[src/rtl/dpram_fifo_ctrl.sv]
// rtl/dpram_fifo_ctrl.sv - FIFO controller for an external dual-port SRAM with a FWFT output register
//
// Purpose: turns an upstream valid/ready stream into SRAM writes and prefetches
// the head entry into a one-deep output register, giving a first-word-fall-through
// valid/ready stream downstream. Capacity is DEPTH (SRAM) + 1 (output register).
//
// Ports:
//   clk, rst          clock; synchronous active-high reset
//   flush             synchronous clear of all state (SRAM contents untouched)
//   in_valid/in_ready/in_data     upstream stream
//   out_valid/out_ready/out_data  downstream stream, out_data registered
//   level             entries held (SRAM count + output register)
//   almost_full       level >= AFULL_TH (registered)
//   almost_empty      level <= AEMPTY_TH (registered)
//   ram_wr_en/addr/data  SRAM write port
//   ram_rd_en/addr       SRAM read port request
//   ram_rd_data          SRAM read data, combinational from ram_rd_addr

module dpram_fifo_ctrl #(
  parameter int AW        = 8,
  parameter int DW        = 8,
  parameter int DEPTH     = 1 << AW,
  parameter int AFULL_TH  = DEPTH - 1,
  parameter int AEMPTY_TH = 1
) (
  input  logic          clk,
  input  logic          rst,
  input  logic          flush,
  input  logic          in_valid,
  output logic          in_ready,
  input  logic [DW-1:0] in_data,
  output logic          out_valid,
  input  logic          out_ready,
  output logic [DW-1:0] out_data,
  output logic [AW:0]   level,
  output logic          almost_full,
  output logic          almost_empty,
  output logic          ram_wr_en,
  output logic [AW-1:0] ram_wr_addr,
  output logic [DW-1:0] ram_wr_data,
  output logic          ram_rd_en,
  output logic [AW-1:0] ram_rd_addr,
  input  logic [DW-1:0] ram_rd_data
);

  localparam logic [AW:0]   DEPTH_L  = (AW+1)'(DEPTH);
  localparam logic [AW:0]   AFULL_L  = (AW+1)'(AFULL_TH);
  localparam logic [AW:0]   AEMPTY_L = (AW+1)'(AEMPTY_TH);
  localparam logic [AW-1:0] LAST_PTR = AW'(DEPTH - 1);

  logic [AW-1:0] wr_ptr;
  logic [AW-1:0] rd_ptr;
  logic [AW:0]   ram_cnt;

  logic          push;
  logic          pop;
  logic          refill;
  logic [AW:0]   cnt_nxt;
  logic          ov_nxt;
  logic [AW:0]   level_nxt;

  // Full is judged on the SRAM count alone; a same-cycle refill only frees a
  // slot for the following cycle, which keeps in_ready independent of out_ready.
  assign in_ready = (ram_cnt != DEPTH_L);
  assign push     = in_valid & in_ready;
  assign pop      = out_valid & out_ready;
  assign refill   = (ram_cnt != '0) & (~out_valid | pop);

  assign ram_wr_en   = push;
  assign ram_wr_addr = wr_ptr;
  assign ram_wr_data = in_data;
  assign ram_rd_en   = refill;
  assign ram_rd_addr = rd_ptr;

  always_comb begin
    cnt_nxt = ram_cnt + (AW+1)'(push) - (AW+1)'(refill);
    ov_nxt  = out_valid;
    if (refill) begin
      ov_nxt = 1'b1;
    end else if (pop) begin
      ov_nxt = 1'b0;
    end
    level_nxt = cnt_nxt + (AW+1)'(ov_nxt);
  end

  always_ff @(posedge clk) begin
    if (rst || flush) begin
      wr_ptr       <= '0;
      rd_ptr       <= '0;
      ram_cnt      <= '0;
      out_valid    <= 1'b0;
      out_data     <= '0;
      level        <= '0;
      almost_full  <= 1'b0;
      almost_empty <= 1'b1;
    end else begin
      // Pointers wrap explicitly so DEPTH need not be a power of two.
      if (push) begin
        wr_ptr <= (wr_ptr == LAST_PTR) ? '0 : wr_ptr + AW'(1);
      end
      if (refill) begin
        rd_ptr   <= (rd_ptr == LAST_PTR) ? '0 : rd_ptr + AW'(1);
        out_data <= ram_rd_data;
      end
      ram_cnt      <= cnt_nxt;
      out_valid    <= ov_nxt;
      level        <= level_nxt;
      almost_full  <= (level_nxt >= AFULL_L);
      almost_empty <= (level_nxt <= AEMPTY_L);
    end
  end

endmodule

[config.mk]
export PLATFORM = ihp-sg13g2
export DESIGN_NAME = dpram_fifo_ctrl
export DESIGN_NICKNAME = d
export VERILOG_FILES = /design/src/rtl/dpram_fifo_ctrl.sv
export SDC_FILE = /design/constraint.sdc
export NUM_CORES = 1
export LEC_CHECK = 0
export BUFFER_PORTS_ARGS = -buffer_cell sg13g2_buf_2
export CAP_MARGIN = 20
export CORE_MARGIN = 25
export CORE_UTILIZATION = 35
export CTS_CLUSTER_SIZE = 4
export DETAILED_ROUTE_END_ITERATION = 6
export GPL_ROUTABILITY_DRIVEN = 0
export PLACE_DENSITY_LB_ADDON = 0.12
export SETUP_SLACK_MARGIN = 0.2
export SYNTH_ARGS = -nofsm -noshare
export SYNTH_HDL_FRONTEND = slang
export SYNTH_SLANG_ARGS = --single-unit
[constraint.sdc]
create_clock -name clk -period 5.1 [get_ports clk]
set_input_delay 1.02 -clock clk [delete_from_list [all_inputs] [get_ports clk]]
set_output_delay 1.02 -clock clk [all_outputs]
set_load 0.03 [all_outputs]
==> results.json, run 1 <==
{
  "run_status": "completed",
  "placement.setup.worst_slack_ns": 2.21,
  "initial_antenna_violation_count": 0,
  "slew_violations": 0,
  "hp-start": "out_data[7]",
  "finalCritPeriodShare_pct": 56.9,
  "max_freq_ghz": 0.344,
  "power_density_mw_per_mm2": 124,
  "critical_path_required_ns": 4.08,
  "setup_viol": 0,
  "ys_types": 32,
  "crit-reg2reg-launch": "ram_cnt[4]",
  "number_of_violations_of_the_max_capacitance_limit": 0,
  "io_pins": 68,
  "worstMarginPinSlew_ns": 0.365,
  "syn-instance-count": 286,
  "die_area_mm2": 0.0268,
  "timing.critical_path.depth": 5,
  "slowest_delay_ns": 0.38,
  "synth.yosys.seq_area_share_pct": 48.8,
  "post_cts_repair_setup_buffers": 0,
  "syn_to_final_growth_pct": 18.2,
  "grt_max_degree": 9,
  "port_buffer_cells": 51,
  "worst_skew_pair.late_latency_ns": 0.24,
  "numClockSinks": 45,
  "via_per_inst": 5.48,
  "min_to": "out_data[7]",
  "largest_voltage_drop_on_the_vdd_net_mv": 1.70,
  "post_synth_most_frequent_cells": "45 x sg13g2_dfrbpq_1, 40 x sg13g2_nor2_1, 36 x sg13g2_nand2_1",
  "cp_data_arrival_time_ns": 1.88,
  "floorplan.core_area_mm2": 0.0124,
  "cts_buffers": 9,
  "firstDrtPassIters": 4,
  "r2r_slack_ns": 2.98,
  "postRouteAntennaNets": 0,
  "number_of_buffers_inserted_by_hold_repair_at_cts": 0,
  "path_cells": "nor4_2 -> nand3_1 -> o21ai_1 -> inv_1 -> buf_2",
  "floorplan.die.height_um": 164,
  "timing.setup.critical_path_class": "reg -> out",
  "hold-path-cell-count": 2,
  "vias": 2110,
  "worstSetupStartpointType": "flop",
  "hpwl_mm": 6.83,
  "ffs_latches_synth": 45,
  "tritoncts_clock_tree": "done",
  "post_cts.resized_instances": 0,
  "endpoint_kind": "output port",
  "synth_area_leaders": "sg13g2_dfrbpq_1 49%, sg13g2_nor2_1 6.4%, sg13g2_nand2_1 5.8%",
  "synth_most_common_cell": "sg13g2_dfrbpq_1",
  "track_usage_pct": 4.59,
  "post_synth.cell_area_avg_um2": 15.8,
  "clk_root_buffer_cell": "sg13g2_buf_4",
  "timing.reg2reg.worst_path_depth": 9,
  "unrepaired_setup_endpoints_after_global_routing": "no",
  "worst_setup_slack_after_layout_ns": 2.20,
  "overflow": 0,
  "path_clk_slew_ns": 0.05,
  "wl_per_cell_um": 22.5,
  "initial_utilization_pct": 36.5,
  "worst_path_buffer_plus_inverter_count": 2,
  "drc": 0,
  "num_rows": 29,
  "clock_path_buffers": 2,
  "relSlewSlack_pct": 85.4,
  "slowest_stage": "sg13g2_o21ai_1",
  "fillerInstances": 795,
  "path_delay_family": "simple AND/OR/NAND/NOR gates",
  "synth_flop_cell": "sg13g2_dfrbpq_1",
  "fin_nets": 405,
  "hp-class": "reg -> reg",
  "hold_viol_final": 0,
  "htree_levels": 3,
  "final_period_demand_of_the_worst_path_ns": 2.90,
  "yosysWarnings": 1,
  "n_tap_cell": 0,
  "layout_cell_share_with_drive_strength_beyond_1_pct": 16.6,
  "netlist_area_mm2": 0.00452,
  "wire_length_of_the_first_global_routing_pass_mm": 13.6,
  "timing.clock.skew_ns": 0.00935,
  "die_w_um": 164,
  "detailedRoute.firstIterationViolations": 135,
  "antenna_cells": 0,
  "cp_max_fo": 7,
  "tns_ns": 0,
  "routed_wirelength_mm": 8.66,
  "worst_r2r_endpoint": "level[0]",
  "first_global_vias": 2154,
  "synth_largest_type_area_fraction_pct": 48.8,
  "fin_total_pwr_uw": 663,
  "netlist.top_cell.by_area": "sg13g2_dfrbpq_1",
  "pins_over_their_fanout_limit": 0,
  "p_leak_nw": 451
}
## per-stage QoR
step	util [%]	instances	hold WS [ns]	instance area [um^2]
finish	43.2	385	0.302	5340
global route	43.2	385	0.323	5340
CTS	43.2	385	0.306	5340
detailed placement	42.0	373	0.292	5190
global placement	42.0	373	0.286	5190
floorplan	-	330	0.370	4840
## report_power, final
group | internal (mW) | total, mW | switching [mW]
Combinational | 0.0103 | 0.0336 | 0.0232
Clock | 0.0667 | 0.149 | 0.0815
Sequential | 0.479 | 0.481 | 0.00180
## cells in the final DEF (no fill, tap or decap), types with 14 or more instances in the layout
master,synthesis,layout
sg13g2_o21ai_1,15,15
sg13g2_xor2_1,17,17
sg13g2_buf_2,1,51
sg13g2_tiehi,1,45
sg13g2_a21oi_1,21,21
sg13g2_nand2_1,36,36
sg13g2_buf_1,16,14
sg13g2_nor2_1,40,40
sg13g2_xnor2_1,15,15
sg13g2_dfrbpq_1,45,45
## worst max-delay path by stage
stage	slack (ns)	to	from
after global routing	1.98	ram_rd_en	ram_cnt[4]
after global placement	2.24	ram_rd_en	out_ready
after floorplan	2.40	ram_rd_en	out_ready
after CTS	2.18	ram_rd_en	ram_cnt[4]
after detailed placement	2.21	ram_rd_en	out_ready
final	2.20	ram_rd_en	ram_cnt[4]
## area by class of cell
cell class / count / area (um^2) / share of cell area, %
tie cells: 45 / 327 / 6.11
repair buffers: 65 / 564 / 10.6
clock buffers: 9 / 131 / 2.45
flip-flops and latches: 45 / 2200 / 41.3
inverters: 10 / 54.4 / 1.02
clock inverters: 3 / 16.3 / 0.306
multi-input cells: 208 / 2040 / 38.3
## layer usage
| layer | global-route usage (%) | vias to the layer above | wire length, um |
|---|---|---|---|
| Metal1 | - | 1135 | - |
| Metal2 | 10.9 | 940 | 4320 |
| Metal3 | 7.76 | 35 | 4150 |
| Metal4 | 0.0171 | 0 | 195 |
| Metal5 | 0 | - | 0 |
## worst register-to-register path, delay by kind of cell (launching register included)
family	cells	stage delay, ns
AOI/OAI and AO/OA	4	0.61
buffers and inverters	2	0.41
DFF	1	0.26
and+or+nand+nor	3	0.70
## cells by family after synthesis
logic type                count (synthesis)  synth area share [%]
xor gates and xnor gates                 32                  10.3
DFF                                      45                  48.8
muxes                                     2                 0.843
other                                     1                 0.161
and+or+nand+nor                         129                  24.3
buffers and inverters                    32                  5.78
AOI/OAI and AO/OA                        45                  9.80
## state kept, by name, summed over array words and instances (netlist names)
| register | cells |
|---|---|
| almost_full | 1 |
| ram_wr_addr | 8 |
| out_valid | 1 |
| almost_empty | 1 |
| ram_cnt | 9 |
| ram_rd_addr | 8 |
| level | 9 |
| out_data | 8 |
Note: power is estimated with default switching activity, not from simulation.
==> run 2: changes to the inputs <==
- clock period: 5.1 -> 2.36 ns (I/O delays scaled with it)
==> run 2 against run 1 <==
Against the previous run:
- die area did not move
- sequential power is 120% higher
- via count decreased by 0.47%
- non-clock buffer count up 4
- final area up 0.54%
- hold slack about the same
- setup slack worse by 1.7 ns
- critical path depth is the same
- clock-buffer cell count unchanged
- power up 110%
- clock skew fell by 0.0046 ns
- critical path type unchanged
- critical endpoint unchanged
- largest power group unchanged
==> results.json, run 2 (synthesis results as in run 1) <==
{
  "critical_path_required_ns": 1.89,
  "tns_ns": 0,
  "timing.reg2reg.worst_path_depth": 8,
  "worstSetupStartpointType": "flop",
  "crit-reg2reg-launch": "ram_cnt[4]",
  "fillerInstances": 784,
  "routed_wirelength_mm": 8.40,
  "tritoncts_clock_tree": "done",
  "die_area_mm2": 0.0268,
  "mostFrequentLayoutCells": "51 x sg13g2_buf_2, 45 x sg13g2_dfrbpq_1, 45 x sg13g2_tiehi, 40 x sg13g2_nor2_1, 36 x sg13g2_nand2_1",
  "num_rows": 29,
  "layout_cell_share_with_drive_strength_beyond_1_pct": 16.5,
  "io_pins": 68,
  "hp-class": "reg -> reg",
  "overflow": 0,
  "fin_nets": 409,
  "power.sequential.fraction_pct": 73.2,
  "vias": 2100,
  "finalCoreUtilization_pct": 43.4,
  "slowest_delay_ns": 0.31,
  "postRouteAntennaNets": 0,
  "cp_data_arrival_time_ns": 1.43,
  "die_w_um": 164,
  "setup_viol": 0,
  "detailedRoute.firstIterationViolations": 132,
  "wire_length_of_the_first_global_routing_pass_mm": 13.6,
  "initial_antenna_violation_count": 0,
  "finalCritPeriodShare_pct": 80.8,
  "sw_frac_of_total_pct": 15.3,
  "cell_internal_pwr_mw": 1.20,
  "final_period_demand_of_the_worst_path_ns": 1.91,
  "slowest_stage": "sg13g2_nor4_2",
  "p_leak_nw": 454,
  "largest_voltage_drop_on_the_vdd_net_mv": 3.00,
  "hold_viol_final": 0,
  "critical_path.startpoint": "ram_cnt[4]",
  "wl_per_cell_um": 21.6,
  "max_freq_ghz": 0.525,
  "numClockSinks": 45,
  "drc": 0,
  "syn_to_final_growth_pct": 18.9,
  "worst_skew_pair.late_latency_ns": 0.23,
  "floorplan.die.height_um": 164,
  "n_tap_cell": 0,
  "pins_over_their_fanout_limit": 0,
  "clock_path_buffers": 2,
  "endpoint": "ram_rd_en",
  "path_clk_slew_ns": 0.04,
  "endpoint_kind": "output port",
  "layout_commonest_cell": "sg13g2_buf_2",
  "firstDrtPassIters": 4,
  "path_cells": "nor4_2 -> nand3_1 -> o21ai_1 -> inv_1 -> buf_2",
  "worstMarginPinSlew_ns": 0.309,
  "unrepaired_setup_endpoints_after_global_routing": "no",
  "post_cts.resized_instances": 0,
  "fin_total_pwr_mw": 1.42,
  "hpwl_mm": 6.88,
  "metal3WireLength_mm": 3.88,
  "run_status": "completed",
  "floorplan.core_area_mm2": 0.0124,
  "timing.clock.skew_ns": 0.00471,
  "total_switching_power_uw": 217,
  "relSlewSlack_pct": 87.7,
  "slew_violations": 0,
  "r2r_slack_ns": 0.48,
  "metal2_length_mm": 4.37,
  "hold_slack_ns": 0.301,
  "track_usage_pct": 4.53,
  "number_of_buffers_inserted_by_hold_repair_at_cts": 0,
  "worst_r2r_endpoint": "almost_empty",
  "wl_metal4_um": 149,
  "timing.setup.critical_path_class": "reg -> out",
  "cts_buffers": 9,
  "hold-path-cell-count": 2,
  "number_of_violations_of_the_max_capacitance_limit": 0,
  "antenna_cells": 0,
  "initial_utilization_pct": 36.5,
  "combinationalPowerShare_pct": 5.2,
  "top_regs": "level (9), ram_cnt (9)",
  "htree_levels": 3,
  "power_density_mw_per_mm2": 265,
  "first_global_vias": 2190,
  "via_per_inst": 5.40,
  "grt_max_degree": 9,
  "port_buffer_cells": 51,
  "power_frac_clock_pct": 21.7,
  "clk_root_buffer_cell": "sg13g2_buf_4",
  "cp_max_fo": 7
}
==> run 2: cell types whose count changed in the layout (fill, tap and decap cells not counted), sizes merged <==
cell,before,now
buf,74,78
==> run 2: layout make-up <==
class	count	area [um^2]	share of cell area [%]
repair buffers	69	593	11.0
clock buffers	9	131	2.43
flip-flops and latches	45	2200	41.0
clock inverters	3	16.3	0.304
multi-input cells	208	2040	38.1
inverters	10	54.4	1.01
tie cells	45	327	6.08
==> run 2: power groups by stage <==
stage / clock (mW) / sequential, mW / combinational (mW)
3_3_place_gp: 0 / 1.05 / 0.0731
3_5_place_dp: 0 / 1.05 / 0.0729
2_1_floorplan: 0 / 1.06 / 0.0511
6_report: 0.308 / 1.04 / 0.0735
5_1_grt: 0.356 / 1.04 / 0.0843
4_1_cts: 0.326 / 1.04 / 0.0731
==> run 2: worst max-delay path, delay by kind of cell (launching register included) <==
| family | cells | cell delay (ns) |
|---|---|---|
| AO/OA/AOI/OAI | 1 | 0.16 |
| buffers and inverters | 2 | 0.28 |
| AND/OR/NAND/NOR | 2 | 0.52 |
| flip-flops | 1 | 0.25 |
==> run 2: metal layers <==
| metal | GRT usage, % | share of wire [%] |
|---|---|---|
| Metal2 | 10.9 | 52 |
| Metal3 | 7.56 | 46 |
| Metal4 | 0.0171 | 1.8 |
| Metal5 | 0 | 0 |
==> run 2: worst min path at each step <==
stage | from | endpoint
floorplan | out_data[0] | out_data[0]
global placement | out_data[5] | out_data[5]
detailed placement | out_data[6] | out_data[6]
CTS | out_data[6] | out_data[6]
global route | out_data[0] | out_data[0]
finish | out_data[6] | out_data[6]
==> run 2: what timing repair did <==
item                                    in CTS  in global routing
endpoints found under the setup margin       0                  1
endpoints found under the hold margin        0                  0
setup buffers                                0                  2
==> run 2: per-stage QoR <==
step | area, um^2 | std cells | setup WS, ns
final | 5370 | 389 | 0.454
after global routing | 5370 | 389 | 0.280
after CTS | 5360 | 387 | 0.360
after detailed placement | 5210 | 375 | 0.300
after global placement | 5210 | 375 | 0.338
after floorplan | 4840 | 330 | 0.567
==> run 3: changes to the inputs <==
- clock period: 2.36 -> 1.85 ns (I/O delays scaled with it)
==> run 3 against run 2 <==
Against the previous run:
- clock skew rose by 0.0030 ns
- critical endpoint is now almost_full
- sequential power rose by 28%
- largest power group unchanged
- power rose by 30%
- critical path type is now reg -> reg
- final area rose by 7.4%
- global-route usage rose by 0.41 points
==> results.json, run 3 (synthesis results as in run 1) <==
{
  "initial_utilization_pct": 36.5,
  "mostFrequentLayoutCells": "57 x sg13g2_buf_2, 50 x sg13g2_buf_1, 45 x sg13g2_tiehi, 40 x sg13g2_dfrbpq_1, 37 x sg13g2_nor2_1",
  "tritoncts_clock_tree": "done",
  "p_leak_nw": 426,
  "slowest_delay_ns": 0.22,
  "pins_over_their_fanout_limit": 0,
  "overflow": 0,
  "timing.setup.critical_path_class": "reg -> reg",
  "run_status": "completed",
  "io_pins": 68,
  "hold_viol_final": 0,
  "finalCritPeriodShare_pct": 87.6,
  "path_clk_slew_ns": 0.05,
  "syn_to_final_growth_pct": 27.6,
  "final_period_demand_of_the_worst_path_ns": 1.62,
  "n_tap_cell": 0,
  "numClockSinks": 45,
  "worst_path_buffer_plus_inverter_count": 1,
  "seqCellArea_mm2": 0.00221,
  "num_rows": 29,
  "worst_path_most_repeated_cell": "sg13g2_nor4_2",
  "global_route.peak_usage_layer": "Metal2",
  "wl_per_cell_um": 22.4,
  "cp_data_arrival_time_ns": 1.73,
  "fillerInstances": 798,
  "total_switching_power_uw": 299,
  "htree_levels": 3,
  "unrepaired_setup_endpoints_after_global_routing": "yes",
  "largest_voltage_drop_on_the_vdd_net_mv": 5.37,
  "top_regs": "level (9), ram_cnt (9)",
  "groute.layer.metal2.usage_pct": 12.2,
  "number_of_violations_of_the_max_capacitance_limit": 0,
  "fin_nets": 449,
  "max_freq_ghz": 0.617,
  "area_of_the_multi_input_gates_mm2": 0.00210,
  "slowest_stage": "sg13g2_mux2_2",
  "layout_commonest_cell": "sg13g2_buf_2",
  "floorplan.die.height_um": 164,
  "worstSetupStartpointType": "flop",
  "path_cells": "nor4_2 -> buf_1 -> mux2_2 -> a22oi_1 -> xnor2_1 -> and2_1 -> nor4_2 -> nand4_1 -> a21oi_1",
  "die_w_um": 164,
  "drc": 0,
  "tns_ns": 0,
  "power.sequential.fraction_pct": 71.9,
  "endpoint_kind": "flop",
  "first_global_vias": 2285,
  "slew_violations": 0,
  "setup_viol": 0,
  "via_per_inst": 5.15,
  "combinationalPowerShare_pct": 5.9,
  "vias": 2211,
  "port_buffer_cells": 51,
  "floorplan.core_area_mm2": 0.0124,
  "antenna_cells": 0,
  "worstMarginPinSlew_ns": 0.279,
  "clock_path_buffers": 2,
  "worst_skew_pair.late_latency_ns": 0.24,
  "sw_frac_of_total_pct": 16.2,
  "wire_length_of_the_first_global_routing_pass_mm": 14.6,
  "hold_slack_ns": 0.302,
  "cp_max_fo": 5,
  "firstDrtPassIters": 4,
  "postRouteAntennaNets": 0,
  "cell_internal_pwr_mw": 1.55,
  "hpwl_mm": 7.34,
  "clk_root_buffer_cell": "sg13g2_buf_4",
  "groute.layer.metal3.usage_pct": 7.93,
  "layout_cell_share_with_drive_strength_beyond_1_pct": 20.3,
  "timing.clock.skew_ns": 0.00773,
  "die_area_mm2": 0.0268,
  "routed_wirelength_mm": 9.60,
  "power_frac_clock_pct": 22.2,
  "cts_buffers": 9,
  "track_usage_pct": 4.94,
  "initial_antenna_violation_count": 0,
  "detailedRoute.firstIterationViolations": 119,
  "grt_max_degree": 9,
  "relSlewSlack_pct": 88.9,
  "power_density_mw_per_mm2": 320,
  "gr-usage-metal4_pct": 0.120,
  "hp-class": "reg -> reg",
  "r2r_slack_ns": 0.23,
  "path_delay_family": "simple AND/OR/NAND/NOR gates",
  "critical_path_required_ns": 1.96
}
==> run 3: cell types whose count changed in the layout (fill, tap and decap cells not counted), moves of 2 or more <==
cell	change
sg13g2_buf_2	+6
sg13g2_nor4_1	-2
sg13g2_nor4_2	+2
sg13g2_nor2_2	+3
sg13g2_dfrbpq_2	+5
sg13g2_dfrbpq_1	-5
sg13g2_buf_8	+2
sg13g2_buf_1	+32
sg13g2_nor2_1	-3
==> run 3: layout make-up <==
class                      instances  share of cell area [%]
timing repair buffer             109                    16.1
sequential                        45                    38.4
tie                               45                    5.66
clock inverter                     3                   0.283
multi-input combinational        208                    36.3
clock buffer                       9                    2.27
inverter                          10                   0.975
==> run 3: worst paths after layout <==
path,from,endpoint,cells after the start
worst max-delay path,ram_cnt[4],almost_full,9
worst min-delay path,out_data[0],out_data[0],2
worst max register to register,ram_cnt[4],almost_full,9
worst min register to register,out_data[0],out_data[0],2
==> run 3: metrics by stage <==
stage / instances / utilization, % / worst slack [ns] / total power, mW / area [um^2]
CTS: 413 / 45.2 / 0.179 / 1.86 / 5590
floorplan: 330 / - / 0.210 / 1.42 / 4860
global placement: 389 / 43.2 / 0.0863 / 1.44 / 5340
detailed placement: 389 / 43.2 / 0.0880 / 1.44 / 5340
finish: 429 / 46.6 / 0.229 / 1.85 / 5770
global route: 429 / 46.6 / 0.0989 / 1.92 / 5770
==> run 3: tightest hold or removal path, cell delays in order (launching register included) <==
cell             delay (ns)
sg13g2_dfrbpq_1        0.18
sg13g2_nand2_1         0.03
sg13g2_a21oi_1         0.05
==> run 3: power by group through the flow <==
stage	sequential (mW)	combinational [mW]	clock (mW)
2_1_floorplan	1.35	0.0661	0
3_3_place_gp	1.34	0.0973	0
3_5_place_dp	1.35	0.0974	0
4_1_cts	1.33	0.101	0.432
5_1_grt	1.33	0.121	0.474
6_report	1.33	0.109	0.410
==> run 3: routing by layer <==
metal	wire (um)	share of wire (%)
Metal3	4240	44
Metal5	0	0
Metal2	5160	54
Metal4	204	2.1
==> run 3: what timing repair did <==
| item | CTS | global route |
|---|---|---|
| gates resized for setup | 4 | 14 |
| endpoints found under the hold margin | 0 | 0 |
| pin swaps | 2 | 17 |
| hold buffers | 0 | 0 |
| setup buffers | 12 | 16 |
| endpoints found under the setup margin | 4 | 13 |
